==> src/rtl/uart_rx_param.sv <==
// Oversampling UART receiver with configurable framing.
// Majority-voted bits, break handling and a one-word holding register.
module uart_rx_param #(
    parameter int DATA_BITS  = 8,
    parameter int OVERSAMPLE = 16,
    parameter int PARITY     = 0,
    parameter int STOP_BITS  = 1
) (
    input  logic                 clk,
    input  logic                 rst,
    input  logic                 en,
    input  logic                 in,
    output logic [DATA_BITS-1:0] out,
    output logic                 valid,
    input  logic                 ready,
    output logic                 done,
    output logic                 busy,
    output logic                 err,
    output logic                 perr,
    output logic                 overrun
);

    localparam int CW = $clog2(OVERSAMPLE);
    localparam logic [CW-1:0] C_VOTE = CW'(OVERSAMPLE / 2 + 1);
    localparam logic [CW-1:0] C_LAST = CW'(OVERSAMPLE - 1);
    localparam logic [3:0] LAST_D = 4'(DATA_BITS - 1);
    localparam logic [3:0] LAST_S = 4'(STOP_BITS - 1);

    localparam logic [2:0] S_IDLE  = 3'd0;
    localparam logic [2:0] S_START = 3'd1;
    localparam logic [2:0] S_DATA  = 3'd2;
    localparam logic [2:0] S_PAR   = 3'd3;
    localparam logic [2:0] S_STOP  = 3'd4;
    localparam logic [2:0] S_WAIT  = 3'd5;

    logic                 s1, s2, s3;
    logic [2:0]           state;
    logic [CW-1:0]        cnt;
    logic [CW-1:0]        nxt_cnt;
    logic [3:0]           idx;
    logic [1:0]           samp;
    logic [DATA_BITS-1:0] shreg;
    logic                 par_acc, pflag, fflag, zero, good;
    logic                 vote, at_vote, at_last, fe, brk;

    // samp holds the two previous line samples, so at C_VOTE the
    // window covers counts OVERSAMPLE/2-1 .. OVERSAMPLE/2+1
    assign vote    = (samp[1] & samp[0]) | (samp[1] & s2) | (samp[0] & s2);
    assign at_vote = (cnt == C_VOTE);
    assign at_last = (cnt == C_LAST);
    assign nxt_cnt = at_last ? '0 : cnt + 1'b1;
    assign fe      = fflag | ~vote;
    assign brk     = fe & zero & ~vote;
    assign overrun = done & good & valid & ~ready;

    always_ff @(posedge clk) begin
        if (rst) begin
            s1 <= 1'b1;
            s2 <= 1'b1;
            s3 <= 1'b1;
        end else begin
            s1 <= in;
            s2 <= s1;
            s3 <= s2;
        end
    end

    always_ff @(posedge clk) begin
        if (rst) begin
            state   <= S_IDLE;
            cnt     <= '0;
            idx     <= '0;
            samp    <= 2'b11;
            shreg   <= '0;
            par_acc <= 1'b0;
            pflag   <= 1'b0;
            fflag   <= 1'b0;
            zero    <= 1'b0;
            good    <= 1'b0;
            busy    <= 1'b0;
            done    <= 1'b0;
            err     <= 1'b0;
            perr    <= 1'b0;
        end else begin
            samp <= {samp[0], s2};
            done <= 1'b0;
            err  <= 1'b0;
            perr <= 1'b0;
            if (!en) begin
                state <= S_IDLE;
                cnt   <= '0;
                busy  <= 1'b0;
            end else begin
                case (state)
                    S_IDLE: begin
                        if (s3 && !s2) begin
                            state   <= S_START;
                            cnt     <= '0;
                            idx     <= '0;
                            par_acc <= 1'b0;
                            pflag   <= 1'b0;
                            fflag   <= 1'b0;
                            zero    <= 1'b1;
                        end
                    end
                    S_START: begin
                        cnt <= nxt_cnt;
                        if (at_vote) begin
                            if (vote) begin
                                state <= S_IDLE;
                                cnt   <= '0;
                            end else begin
                                busy <= 1'b1;
                            end
                        end else if (at_last) begin
                            state <= S_DATA;
                        end
                    end
                    S_DATA: begin
                        cnt <= nxt_cnt;
                        if (at_vote) begin
                            shreg   <= {vote, shreg[DATA_BITS-1:1]};
                            par_acc <= par_acc ^ vote;
                            if (vote) zero <= 1'b0;
                        end
                        if (at_last) begin
                            if (idx == LAST_D) begin
                                idx   <= '0;
                                state <= (PARITY != 0) ? S_PAR : S_STOP;
                            end else begin
                                idx <= idx + 1'b1;
                            end
                        end
                    end
                    S_PAR: begin
                        cnt <= nxt_cnt;
                        if (at_vote) begin
                            pflag <= (PARITY == 1) ? (par_acc ^ vote)
                                                   : ~(par_acc ^ vote);
                            if (vote) zero <= 1'b0;
                        end
                        if (at_last) state <= S_STOP;
                    end
                    S_STOP: begin
                        cnt <= nxt_cnt;
                        if (at_vote) begin
                            if (!vote) fflag <= 1'b1;
                            else zero <= 1'b0;
                            if (idx == LAST_S) begin
                                done  <= 1'b1;
                                err   <= fe;
                                perr  <= pflag;
                                good  <= ~fe & ~pflag;
                                busy  <= 1'b0;
                                cnt   <= '0;
                                state <= brk ? S_WAIT : S_IDLE;
                            end
                        end else if (at_last) begin
                            idx <= idx + 1'b1;
                        end
                    end
                    S_WAIT: begin
                        // re-arm only after a full bit time of idle line
                        cnt <= s2 ? nxt_cnt : '0;
                        if (s2 && at_last) state <= S_IDLE;
                    end
                    default: state <= S_IDLE;
                endcase
            end
        end
    end

    always_ff @(posedge clk) begin
        if (rst) begin
            out   <= '0;
            valid <= 1'b0;
        end else if (done && good) begin
            if (!valid || ready) begin
                out   <= shreg;
                valid <= 1'b1;
            end
        end else if (valid && ready) begin
            valid <= 1'b0;
        end
    end

endmodule

==> config.mk <==
export PLATFORM = asap7
export DESIGN_NAME = uart_rx_param
export DESIGN_NICKNAME = d
export VERILOG_FILES = /design/src/rtl/uart_rx_param.sv
export SDC_FILE = /design/constraint.sdc
export NUM_CORES = 1
export LEC_CHECK = 0
export BUFFER_PORTS_ARGS = -buffer_cell BUFx2_ASAP7_75t_R
export CELL_PAD_IN_SITES_DETAIL_PLACEMENT = 0
export CELL_PAD_IN_SITES_GLOBAL_PLACEMENT = 2
export CORE_ASPECT_RATIO = 0.75
export CORE_MARGIN = 2
export CORE_UTILIZATION = 44
export CORNER = BC
export CTS_BUF_LIST = BUFx4_ASAP7_75t_R
export CTS_CLUSTER_SIZE = 24
export DETAILED_ROUTE_END_ITERATION = 8
export PLACE_DENSITY = 0.93
export SYNTH_ARGS = -nofsm -noshare
export SYNTH_HDL_FRONTEND = slang
export SYNTH_SLANG_ARGS = --single-unit
==> constraint.sdc <==
# times in ps, capacitances in fF
create_clock -name clk -period 381 [get_ports clk]
set_clock_uncertainty 20 [all_clocks]
set_input_delay 57.15 -clock clk [delete_from_list [all_inputs] [get_ports clk]]
set_output_delay 57.15 -clock clk [all_outputs]
set_load 3 [all_outputs]
-- After elaboration in Yosys (flattened, before gate mapping)
Cells that the tools add are included.
- output and inout port bits: 14
- input bits: 5
- bits in registers: 42
- word-level logic and storage cells: 148
- add/subtract/negate cells: 2
- mux-type cells: 44
- reduce and logical (&&, ||, !) cells: 34
- eq/ne operators: 27
- bitwise logic cells: 22
- operators by type and width (cell ; number):
    $mux W4 ; 11
    $mux W3 ; 11
    $ne A2 B2 Y1 const B ; 14
    $pmux W4 S5 ; 1
    $pmux W3 S6 ; 1
    $reduce_and A5 Y1 ; 3
    $mux W1 ; 14
    $pmux W4 S3 ; 1
    $reduce_and A4 Y1 ; 3
    $reduce_bool A2 Y1 ; 6
    $pmux W1 S2 ; 5
    $and A1 B1 Y1 ; 9
    $not A1 Y1 ; 9
    $reduce_and A9 Y1 ; 1
    $add A4 B1 Y4 const B ; 2
    $eq A4 B4 Y1 const B ; 2
    $eq A3 B2 Y1 const B ; 2
    $eq A3 B3 Y1 const B ; 2
    $ne A2 B1 Y1 const B ; 3
    $ne A3 B3 Y1 const B ; 2
    $reduce_and A2 Y1 ; 3
    $reduce_and A6 Y1 ; 1
    $reduce_bool A5 Y1 ; 1
    $reduce_or A5 Y1 ; 1
    14 further kinds ; 21

-- Logic depth before layout (Yosys ltp)
Gate-level depths: netlist of the first run.
- depth after elaboration: 11
- mapped depth: 8
- mapped depth without buffers: 5

-- Worst setup path after synthesis of the first run
OpenSTA, ideal clock, no wires.
- path kind: register to register
- start point: register cnt[0]
- end point: register idx[3]
- required time: 345.7 ps
- path buffers: 2
- arrival time: 193.6 ps
- clock period less this slack: 228.9 ps
- setup time: 15.3 ps
- cell stages (with the launch flop): 8
- setup slack: 152.1 ps
- path through: DFFHQNx1 -> BUFx6f -> OR4x1 -> MAJx2 -> OR4x1 -> BUFx6f -> OR5x1 -> AOI21x1
- word-level cells in the longest chain between the ends: 3
- elaborated cells on any way between the ends: 6
- those cells by class: eq/ne: 5; reduce/logical: 1
- ends and longest elaborated chain (item ; line ; RTL):
    start: declaration ; 38 ; logic [CW-1:0] cnt;
    start signal: assignment ; 107 ; cnt <= nxt_cnt;
    start signal: assignment ; 120 ; cnt <= nxt_cnt;
    start signal: assignment ; 136 ; cnt <= nxt_cnt;
    $eq A4 B4 Y1, on equally long branches ; 50, 49 ;
    $ne A2 B2 Y1 (no line) ; -- ;
    $reduce_and A6 Y1 (no line) * ; -- ;
    end signal: assignment ; 131 ; idx <= idx + 1'b1;
    end signal: assignment ; 159 ; idx <= idx + 1'b1;
    end: declaration ; 40 ; logic [3:0] idx;
Every way passes the cells marked *; elsewhere a longest branch is shown, timed or not.
A chain may end at the register's enable or synchronous reset.

-- Final worst setup path of the first run
- start point: register state[2]
- end point: register idx[3]
- word-level cells in the longest chain between the ends: 3
- elaborated cells on any way between the ends: 10
- those cells by class: eq/ne: 6; mux: 1; reduce/logical: 3
- ends and longest elaborated chain (item ; line ; RTL):
    start: declaration ; 37 ; logic [2:0] state;
    start signal: assignment ; 129 ; state <= (PARITY != 0) ? S_PAR : S_STOP;
    start signal: assignment ; 156 ; state <= brk ? S_WAIT : S_IDLE;
    $eq A3 B3 Y1 (tied with other cells) ; 94 ; case (state)
    $ne A2 B2 Y1 (no line) / $reduce_bool A3 Y1 (equally long branches) ; -- ;
    $reduce_and A6 Y1 (no line) ; -- ;
Parallel ways exist; a longest one is shown, timed or not.

==> results.txt, run 1 <==
worst path arrival time = 273 ps
gr usage total = 4.249%
CP max FO = 13
Min-Delay Startpoint = in
crit path cell chain = INVx1 -> MAJx2 -> OR4x1 -> OR5x1 -> AOI21x1
Max Cap Violations = 0
Row Count = 26
gpl congestion = 0.5474
netlist area before placement = 30.95 sq um
final wirelength = 532 um
CP required = 394 ps
Via density = 6.720
Die Wd = 13.68 um
fmax = 3.841 GHz
Tot Pwr = 0.0002788 W
Hold Vio Cnt, Final = 0
RSZ-0062 raised after global routing = false
nets = 263
die area = 154.1 sq um
TritonCTS clock tree = built
PwrDens = 8386 mW/mm^2
Setup CP Type = reg2reg
post-route antenna net violation count = 0
slowest CP cell = DFFHQNx1
relative slew slack = 69.86%
average cell area after synthesis = 0.1269 sq um
DR WL/cell = 1.711 um
layout cell share with drive strength beyond 1 = 32.82%
CTS Buf Count = 5
H-tree levels = 2
Final setup viols = 0
post_cts resized = 0
Worst-Margin Slew = 96.45 ps
startpoint type of the worst setup path = flip-flop
Synthesized Nets = 249
DRC violations left = 0
DP HPWL = 395.3 um
Clock Latency Late Sink = 43 ps
setup TNS = 0 ps
gr ovfl total = 0
worst hold slack = 5.833 ps
Starting DRT DRC Count = 57
DR WL M3 = 219 um
Yosys reg bits = 41
number of setup buffers added after CTS = 0
die height = 11.26 um
Vias = 2090
diode count = 0
M4 WL = 42 um
post-synthesis sequential area ratio = 38.62%
DRT M2 WL = 261 um
Final period util = 68.34%
Placeable Area = 67.48 sq um
crit-path leading delay family = simple AND/OR/NAND/NOR gates
status = finished, final reports clean
Clock transition at path regs = 20 ps
minimum clock period after layout = 260.4 ps
Hold Crit Class = in2reg
Post-Syn Instances = 244
Crit. End Element = flip-flop
Pre-Repair DR Iteration Count = 4
max-slew violation count = 0
num ports = 19
worst slack at placement = 123.7 ps
VDD IR max = 0.002514 V
Core Util, Final = 49.27%
CTS Hold Buffers Added = 0
worst path buffer plus inverter count = 1
slowest cell delay on critical path = 69 ps
number of global-route vias before repair = 1818
Clock Path Buffers = 2
Critical R2R Launch = state[2]
Synth cell types = 33
Layout Area Growth over Synthesis = 7.396%
setup ws final = 120.6 ps
Crit. Startpoint = state[2]
PortBufs = 18
Starting Density = 45.87%
clock root cell = BUFx4
first-pass GRT wire length = 877 um
number of synthesis warnings = 1
largest net degree at the start of global routing = 17
CTS Sinks = 41
Static Leak = 22.16 nW
==> worst register-to-register path, delay by kind of cell, from the launching register on <==
kind / cells / stage delay [ps]
flops: 1 / 69
compound gates: 1 / 10
buf+inv: 1 / 38
simple gates: 2 / 87
fa+ha+maj: 1 / 28
==> power by group <==
part	switching (W)	internal, W	leakage (nW)	total, W
sequential	0.00000176	0.000162	6.63	0.000164
clock	0.0000612	0.0000369	0.576	0.0000981
combinational	0.0000102	0.00000645	15.0	0.0000167
==> cells in the final DEF, fill, tap and decap left out, types with 2 or more instances in the layout <==
| master | n |
|---|---|
| XOR2x2 | 2 |
| BUFx2 | 18 |
| NOR2x1 | 8 |
| AOI21x1 | 7 |
| OR4x2 | 2 |
| OR3x1 | 4 |
| OR2x2 | 3 |
| OA21x2 | 11 |
| AO32x1 | 3 |
| OA211x2 | 22 |
| NAND2x1 | 29 |
| OR2x4 | 2 |
| AO21x1 | 6 |
| AND3x1 | 13 |
| AND4x1 | 4 |
| OAI21x1 | 6 |
| OR4x1 | 10 |
| OA31x2 | 2 |
| AND2x2 | 9 |
| MAJx2 | 2 |
| AND5x1 | 2 |
| DFFHQNx1 | 41 |
| OR5x1 | 2 |
| INVx1 | 36 |
| BUFx4 | 5 |
==> metal layers <==
metal	GRT usage (%)	vias up	part of all wire (%)
M7	0	-	0
M6	0	0	0
M5	1.076	0	1.3
M4	1.152	9	7.9
M3	6.908	107	41
M2	11.50	1108	49
M1	-	866	-
==> stage by stage <==
| step | cells | instance area, sq um |
|---|---|---|
| 2_1_floorplan | 244 | 30.95 |
| 3_3_place_gp | 303 | 32.47 |
| 3_5_place_dp | 303 | 32.47 |
| 4_1_cts | 311 | 33.24 |
| 5_1_grt | 311 | 33.24 |
| 6_report | 311 | 33.24 |
==> cell type report <==
type	instances	area (sq um)
Fill cell	365	34.23
Multi-Input combinational cell	154	15.97
Sequential cell	41	11.96
Inverter	37	1.633
Tap cell	52	1.516
Timing Repair Buffer	19	1.400
Clock buffer	5	0.5103
Clock inverter	3	0.2624
==> final timing paths <==
kind	end	slack [ps]	depth (start not counted)
worst min register to register	s2	11	1
worst max-delay path	idx[3]	121	5
worst min-delay path	s1	6	2
worst max register to register	idx[3]	121	5
==> sequential cells by signal (all words and copies together), names as in the netlist, 2 cells and up <==
register  count
out           8
shreg         8
cnt           4
idx           4
state         3
samp          2
==> cells in the mapped netlist <==
master     n  area, sq um
OR2x2      3       0.2624
NAND3x1    1       0.1604
OA31x2     2       0.4374
BUFx6f     4       0.5832
MAJx2      2       0.2624
BUFx8      2       0.3499
AND2x2     9       0.7873
OA211x2   22        2.566
OAI21x1    6       0.6998
BUFx3      2       0.1750
AO221x1    1       0.1458
AOI21x1    7       0.8165
OR3x1      4       0.3499
OR2x4      2       0.2333
AND4x1     4       0.4082
OR3x2      1       0.1021
XNOR2x2    1       0.1604
NOR2x1     8       0.6998
AO32x1     3       0.3499
OA21x2    11        1.123
NAND2x1   29        2.537
XOR2x2     2       0.3208
OR5x1      2       0.2333
AND5x1     2       0.2333
AO21x1     6       0.5249
DFFHQNx1  41        11.96
INVx1     36        1.575
AND3x1    13        1.137
INVx2      1      0.05832
NOR3x1     1       0.1604
OR4x2      2       0.2333
BUFx2      4       0.2916
OR4x1     10        1.021
==> kinds of logic (layout without fill, tap and decap cells) <==
kind of cell | Yosys count | in the layout | share of synthesized area, %
buffers and inverters | 49 | 64 | 9.797
flip-flops | 41 | 41 | 38.62
AND/OR/NAND/NOR | 91 | 91 | 27.65
AO/OA/AOI/OAI | 58 | 58 | 21.53
XOR/XNOR | 3 | 3 | 1.554
adder cells (fa/ha/maj) | 2 | 2 | 0.8479
Power figures use the tool's default switching activity.
==> run 2: changes to the inputs <==
--- a/config.mk
+++ b/config.mk
@@ -10,12 +10,12 @@
 export CELL_PAD_IN_SITES_GLOBAL_PLACEMENT = 2
 export CORE_ASPECT_RATIO = 0.75
 export CORE_MARGIN = 2
-export CORE_UTILIZATION = 44
+export CORE_UTILIZATION = 40
 export CORNER = BC
 export CTS_BUF_LIST = BUFx4_ASAP7_75t_R
 export CTS_CLUSTER_SIZE = 24
 export DETAILED_ROUTE_END_ITERATION = 8
-export PLACE_DENSITY = 0.93
+export PLACE_DENSITY = 0.86
 export SYNTH_ARGS = -nofsm -noshare
 export SYNTH_HDL_FRONTEND = slang
 export SYNTH_SLANG_ARGS = --single-unit
==> constraint.sdc (replaced) <==
# times in ps, capacitances in fF
create_clock -name clk -period 270 [get_ports clk]
set_clock_uncertainty 20 [all_clocks]
set_input_delay 40.5 -clock clk [delete_from_list [all_inputs] [get_ports clk]]
set_output_delay 40.5 -clock clk [all_outputs]
set_load 3 [all_outputs]
==> run 2 against run 1 <==
  * Die area increased by 6.7%
  * Total power up 36%
  * Sequential share of layout area shrank 0.73 points
  * Sequential power increased by 41%
  * Setup slack lost 83 ps
  * Combinational power is 53% higher
  * Clock power grew 25%
  * Via count grew 3.0%
  * Worst hold slack got worse by 3.7 ps
  * Non-clock buffer count grew 9
  * Cell count rose by 3.2%
  * Sequential cell count did not move
==> results.txt, run 2 (synthesis results as in run 1) <==
Vias = 2152 (+3.0%)
minimum clock period after layout = 232.1 ps (-28.25 ps)
CTS Sinks = 41 (unchanged)
VDD IR max = 0.003396 V (+35%)
Row Count = 27 (+3.8%)
Crit. Startpoint = cnt[2]
CP max FO = 8 (-5)
diode count = 0 (unchanged)
Core Util, Final = 46.09% (-3.2 points)
Max Cap Violations = 0 (unchanged)
fillers = 418 (+15%)
Regs by FF count = out x8, shreg x8
fmax = 4.308 GHz (+12%)
Hold Crit Class = in2reg
max-slew violation count = 0 (unchanged)
status = finished, final reports clean
Layout Area Growth over Synthesis = 9.610%
multi-input logic area = 15.97 sq um (unchanged)
startpoint type of the worst setup path = flip-flop
Static Leak = 23.10 nW (+4.3%)
PortBufs = 18 (unchanged)
final wirelength = 537 um (+0.94%)
worst path arrival time = 246 ps (-28 ps)
most frequent cells in the layout = 41 x DFFHQNx1, 36 x INVx1, 29 x NAND2x1
Starting Density = 42.05% (-3.8 points)
R2R depth = 5 (unchanged)
Hold Vio Cnt, Final = 0 (unchanged)
nets = 272 (+3.4%)
H-tree levels = 2 (unchanged)
gpl congestion = 0.5461 (-0.24%)
Top cell by count, worst path = OR4x1
NetSw = 0.00009191 W (+26%)
largest net degree at the start of global routing = 26 (+9)
layout cell share with drive strength beyond 1 = 34.83% (+2.0 points)
TritonCTS clock tree = built
commonest non-fill, non-tap cell in the layout = DFFHQNx1
Final period util = 85.97% (+18 points)
clock root cell = BUFx4
Worst-Margin Slew = 51.89 ps (-44.55 ps)
Critical R2R Capture = idx[3]
first-pass GRT wire length = 881 um (+0.46%)
DP HPWL = 406.4 um (+2.8%)
sw frac = 24.24% (-2.0 points)
register area = 11.96 sq um (unchanged)
DR WL/cell = 1.673 um (-2.2%)
CTS Buf Count = 5 (unchanged)
Die Wd = 14.16 um (+3.5%)
combinational share of power = 6.7% (+0.7 points)
worst hold slack = 2.120 ps (-3.713 ps)
Setup CP Type = reg2reg
slowest CP cell = DFFHQNx1
die area = 164.5 sq um (+6.7%)
R2R Setup Slk = 38 ps (-83 ps)
DRC violations left = 0 (unchanged)
post_cts resized = 0 (unchanged)
Post-DP Area = 33.14 sq um (+2.1%)
gr usage total = 4.018% (-0.23 points)
relative slew slack = 83.78% (+14 points)
Power Internal = 0.0002873 W (+40%)
CP required = 283 ps (-110 ps)
die height = 11.62 um (+3.2%)
number of global-route vias before repair = 1900 (+4.5%)
Pre-Repair DR Iteration Count = 2 (-2)
number of setup buffers added after CTS = 0 (unchanged)
final instance area = 33.93 sq um (+2.1%)
crit path cell chain = OR4x1 -> MAJx2 -> OR4x1 -> OR5x1 -> AOI21x1
Via density = 6.704 (-0.24%)
Clock Latency Late Sink = 42 ps (about the same)
Flop pwr share = 60.9% (+2.1 points)
Placeable Area = 73.61 sq um (+9.1%)
Clock Path Buffers = 2 (unchanged)
Final setup viols = 0 (unchanged)
CP Capture Point = idx[3]
Crit. End Element = flip-flop
Clock transition at path regs = 18 ps (-2 ps)
Starting DRT DRC Count = 64 (+12%)
hold depth = 3 (+1)
slowest cell delay on critical path = 49 ps (-20 ps)
setup TNS = 0 ps (unchanged)
Critical R2R Launch = cnt[2]
num ports = 19 (unchanged)
gr ovfl total = 0 (unchanged)
post-route antenna net violation count = 0 (unchanged)
Clk network pwr share = 32.3% (-2.9 points)
RSZ-0062 raised after global routing = false
PwrDens = 11180 mW/mm^2 (+33%)
==> run 2: cell types whose count changed in the layout (fill, tap and decap cells not counted) <==
cell	change
BUFx3	+7
INVx2	+1
INVx5	-1
BUFx2	+2
INVx4	-1
==> run 2: worst min path at each step <==
stage | startpoint | end | slack, ps
floorplan | s1 | s2 | 10
global placement | s1 | s2 | 11
detailed placement | s1 | s2 | 11
CTS | in | s1 | 2
global route | ready | valid | 0.7
finish | in | s1 | 2
==> run 2: power by group through the flow <==
stage | combinational [W] | sequential, W | clock [W]
floorplan | 0.0000230 | 0.000239 | 0
global placement | 0.0000249 | 0.000240 | 0
detailed placement | 0.0000249 | 0.000240 | 0
CTS | 0.0000255 | 0.000231 | 0.000125
global route | 0.0000267 | 0.000231 | 0.000132
finish | 0.0000256 | 0.000231 | 0.000123
==> run 2: layout make-up <==
| type | instances | area share (%) |
|---|---|---|
| sequential | 41 | 35.24 |
| clock inverter | 2 | 0.3868 |
| clock buffer | 5 | 1.504 |
| inverter | 37 | 4.813 |
| timing repair buffer | 28 | 6.360 |
| multi-input combinational | 154 | 47.06 |
| tap | 54 | 4.641 |
==> run 2: routing by layer <==
layer	global-route usage, %	routed length (um)
M2	10.81	269
M3	6.391	213
M4	1.501	45
M5	1.035	9
M6	0	0
M7	0	0
==> run 2: what timing repair did <==
item	CTS	global route
endpoints found under the setup margin	0	0
endpoints found under the hold margin	6	0
hold buffers	2	0
==> run 2: stage by stage <==
stage                     power [W]  std cells  setup WS, ps
after floorplan           0.0002624        244         41.08
after global placement    0.0002647        312         38.56
after detailed placement  0.0002646        312         36.64
after CTS                 0.0003818        321         37.32
after global routing      0.0003890        321         32.25
final                     0.0003792        321         37.88
==> run 2: critical path: cells and delay by family, from the launching register on <==
family / cells / cell delay (ps)
simple gates: 3 / 122
compound gates: 1 / 9
flops: 1 / 49
fa+ha+maj: 1 / 22
==> run 3: changes to the inputs <==
--- a/config.mk
+++ b/config.mk
@@ -10,12 +10,13 @@
 export CELL_PAD_IN_SITES_GLOBAL_PLACEMENT = 2
 export CORE_ASPECT_RATIO = 0.75
 export CORE_MARGIN = 2
-export CORE_UTILIZATION = 40
+export CORE_UTILIZATION = 37
 export CORNER = BC
 export CTS_BUF_LIST = BUFx4_ASAP7_75t_R
 export CTS_CLUSTER_SIZE = 24
 export DETAILED_ROUTE_END_ITERATION = 8
-export PLACE_DENSITY = 0.86
+export HOLD_SLACK_MARGIN = 15.0
+export PLACE_DENSITY = 0.84
 export SYNTH_ARGS = -nofsm -noshare
 export SYNTH_HDL_FRONTEND = slang
 export SYNTH_SLANG_ARGS = --single-unit
==> constraint.sdc (replaced) <==
# times in ps, capacitances in fF
create_clock -name clk -period 204 [get_ports clk]
set_clock_uncertainty 20 [all_clocks]
set_input_delay 30.6 -clock clk [delete_from_list [all_inputs] [get_ports clk]]
set_output_delay 30.6 -clock clk [all_outputs]
set_load 3 [all_outputs]
==> run 3 against run 2 <==
  * The flow now finishes with violations (setup timing)
  * Clock power grew 50%
  * Worst hold slack better by 14 ps
  * Utilization grew 1.1 points
  * Sequential power is 32% higher
  * Clock-buffer cell count is 1 higher
  * Via count rose by 6.2%
  * First-iteration DRC count decreased by 27%
  * Cell area rose by 10%
  * Sequential share of layout area decreased by 3.2 points
  * Cell count up 12%
  * Die area grew 5.5%
  * Critical path type unchanged
  * Critical endpoint unchanged
  * Highest routed layer unchanged
==> results.txt, run 3 (synthesis results as in run 1) <==
most frequent cells in the layout = 39 x DFFHQNx1, 35 x INVx1, 31 x BUFx3
Crit. End Element = flip-flop
Die Wd = 14.56 um (+2.9%)
diode count = 0 (unchanged)
final wirelength = 577 um (+7.4%)
DRT M2 WL = 286 um (+6.3%)
startpoint type of the worst setup path = flip-flop
Starting Density = 39.08% (-3.0 points)
Clk network pwr share = 34.5% (+2.2 points)
Setup CP Type = reg2reg
VDD IR max = 0.004812 V (+42%)
gpl congestion = 0.5557 (+1.8%)
number of global-route vias before repair = 1970 (+3.7%)
CP max FO = 8 (unchanged)
gr ovfl total = 0 (unchanged)
DP HPWL = 429.8 um (+5.8%)
relative slew slack = 84.81% (+1.0 points)
crit path cell chain = AND3x1 -> OA21x2 -> OR4x2 -> OR5x1 -> AOI21x1
die height = 11.92 um (+2.6%)
TritonCTS clock tree = built
max-slew violation count = 0 (unchanged)
Vias = 2286 (+6.2%)
worst path arrival time = 224 ps (-21 ps)
Tot Pwr = 0.0005354 W (+41%)
Clock Latency Late Sink = 43 ps (about the same)
combinational share of power = 8.6% (+1.9 points)
sw frac = 24.91% (+0.67 points)
Clock Path Buffers = 2 (unchanged)
Final setup viols = 5 (+5)
minimum clock period after layout = 210.1 ps (-22.00 ps)
CTS Buf Count = 5 (unchanged)
Clock transition at path regs = 19 ps (about the same)
status = finished, violations left
Row Count = 28 (+3.7%)
Post-DP Area = 35.08 sq um (+5.9%)
Worst-Margin Slew = 48.62 ps (-3.270 ps)
setup ws final = -6.112 ps (-44.00 ps)
final instance area = 37.35 sq um (+10%)
Flop pwr share = 56.9% (-4.0 points)
Hold Vio Cnt, Final = 0 (unchanged)
H-tree levels = 2 (unchanged)
fmax = 4.759 GHz (+10%)
setup TNS = -18.56 ps (-18.56 ps)
layout cell share with drive strength beyond 1 = 44.22% (+9.4 points)
Power Internal = 0.0004021 W (+40%)
M4 WL = 41 um (-8.9%)
DRC violations left = 0 (unchanged)
RSZ-0062 raised after global routing = true
Layout Area Growth over Synthesis = 20.68%
gr usage total = 4.134% (+0.12 points)
worst slack at placement = -18.93 ps (-55.56 ps)
PwrDens = 14330 mW/mm^2 (+28%)
Starting DRT DRC Count = 47 (-27%)
first-pass GRT wire length = 935 um (+6.1%)
Regs by FF count = out x8, shreg x8
die area = 173.6 sq um (+5.5%)
num ports = 19 (unchanged)
DR WL/cell = 1.607 um (-3.9%)
post-route antenna net violation count = 0 (unchanged)
CP required = 218 ps (-65 ps)
PortBufs = 18 (unchanged)
commonest non-fill, non-tap cell in the layout = DFFHQNx1
slowest cell delay on critical path = 51 ps (+2 ps)
clock root cell = BUFx4
Via density = 6.368 (-5.0%)
nets = 307 (+13%)
slowest CP cell = DFFHQNx2
failing checks = setup timing
NetSw = 0.0001333 W (+45%)
Hold Crit Class = in2reg
Pre-Repair DR Iteration Count = 3 (+1)
Static Leak = 27.40 nW (+19%)
CTS Sinks = 41 (unchanged)
Placeable Area = 79.20 sq um (+7.6%)
Max Cap Violations = 0 (unchanged)
DR WL M3 = 239 um (+12%)
worst hold slack = 16.04 ps (+13.92 ps)
largest net degree at the start of global routing = 26 (unchanged)
Final period util = 103.0% (+17 points)
## run 3: changes by cell type in the layout (fill, tap and decap cells not counted), moves of 2 or more
cell | previous run | this run
DFFHQNx2 | 0 | 2
BUFx6f | 0 | 2
BUFx3 | 8 | 31
BUFx2 | 20 | 30
DFFHQNx1 | 41 | 39
INVx4 | 0 | 2
## run 3: what timing repair did
action	CTS	global route
endpoints found under the setup margin	8	14
setup buffers	3	3
resized for setup	3	0
pin swaps	7	3
hold buffers	12	0
endpoints found under the hold margin	14	0
## run 3: power groups by stage
stage | registers, W | clock network (W) | logic, W
finish | 0.000305 | 0.000185 | 0.0000459
detailed placement | 0.000317 | 0 | 0.0000395
global placement | 0.000317 | 0 | 0.0000394
global route | 0.000304 | 0.000197 | 0.0000478
CTS | 0.000305 | 0.000189 | 0.0000456
floorplan | 0.000317 | 0 | 0.0000306
## run 3: path summary, 6_finish.rpt
kind / slack (ps) / endpoint / start / depth (start not counted)
setup / recovery: -6 / idx[3] / state[2] / 5
setup reg to reg: -6 / idx[3] / state[2] / 5
hold reg to reg: 22 / s2 / s1 / 2
hold / removal: 16 / good / en / 5
## run 3: metrics by stage
stage	instances	util, %
CTS	356	46.83
global route	359	47.16
global placement	333	44.29
finish	359	47.16
floorplan	244	-
detailed placement	333	44.29
## run 3: metal layers
| metal | GRT usage (%) | part of all wire [%] | vias to the layer above |
|---|---|---|---|
| M1 | - | - | 954 |
| M2 | 10.90 | 50 | 1221 |
| M3 | 6.790 | 41 | 97 |
| M4 | 1.226 | 7.1 | 14 |
| M5 | 1.224 | 1.7 | 0 |
| M6 | 0 | 0 | 0 |
| M7 | 0 | 0 | - |
## run 3: area by class of cell
type	instances	area, sq um
sequential	41	11.98
timing repair buffer	63	5.190
tap	56	1.633
fill	404	41.84
clock inverter	2	0.1750
multi-input combinational	154	16.11
clock buffer	6	0.6124
inverter	37	1.648
## run 3: critical path, delay by kind of cell, from the launching register on
family / cells / cell delay, ps
compound gates: 2 / 31
flops: 1 / 51
simple gates: 3 / 97
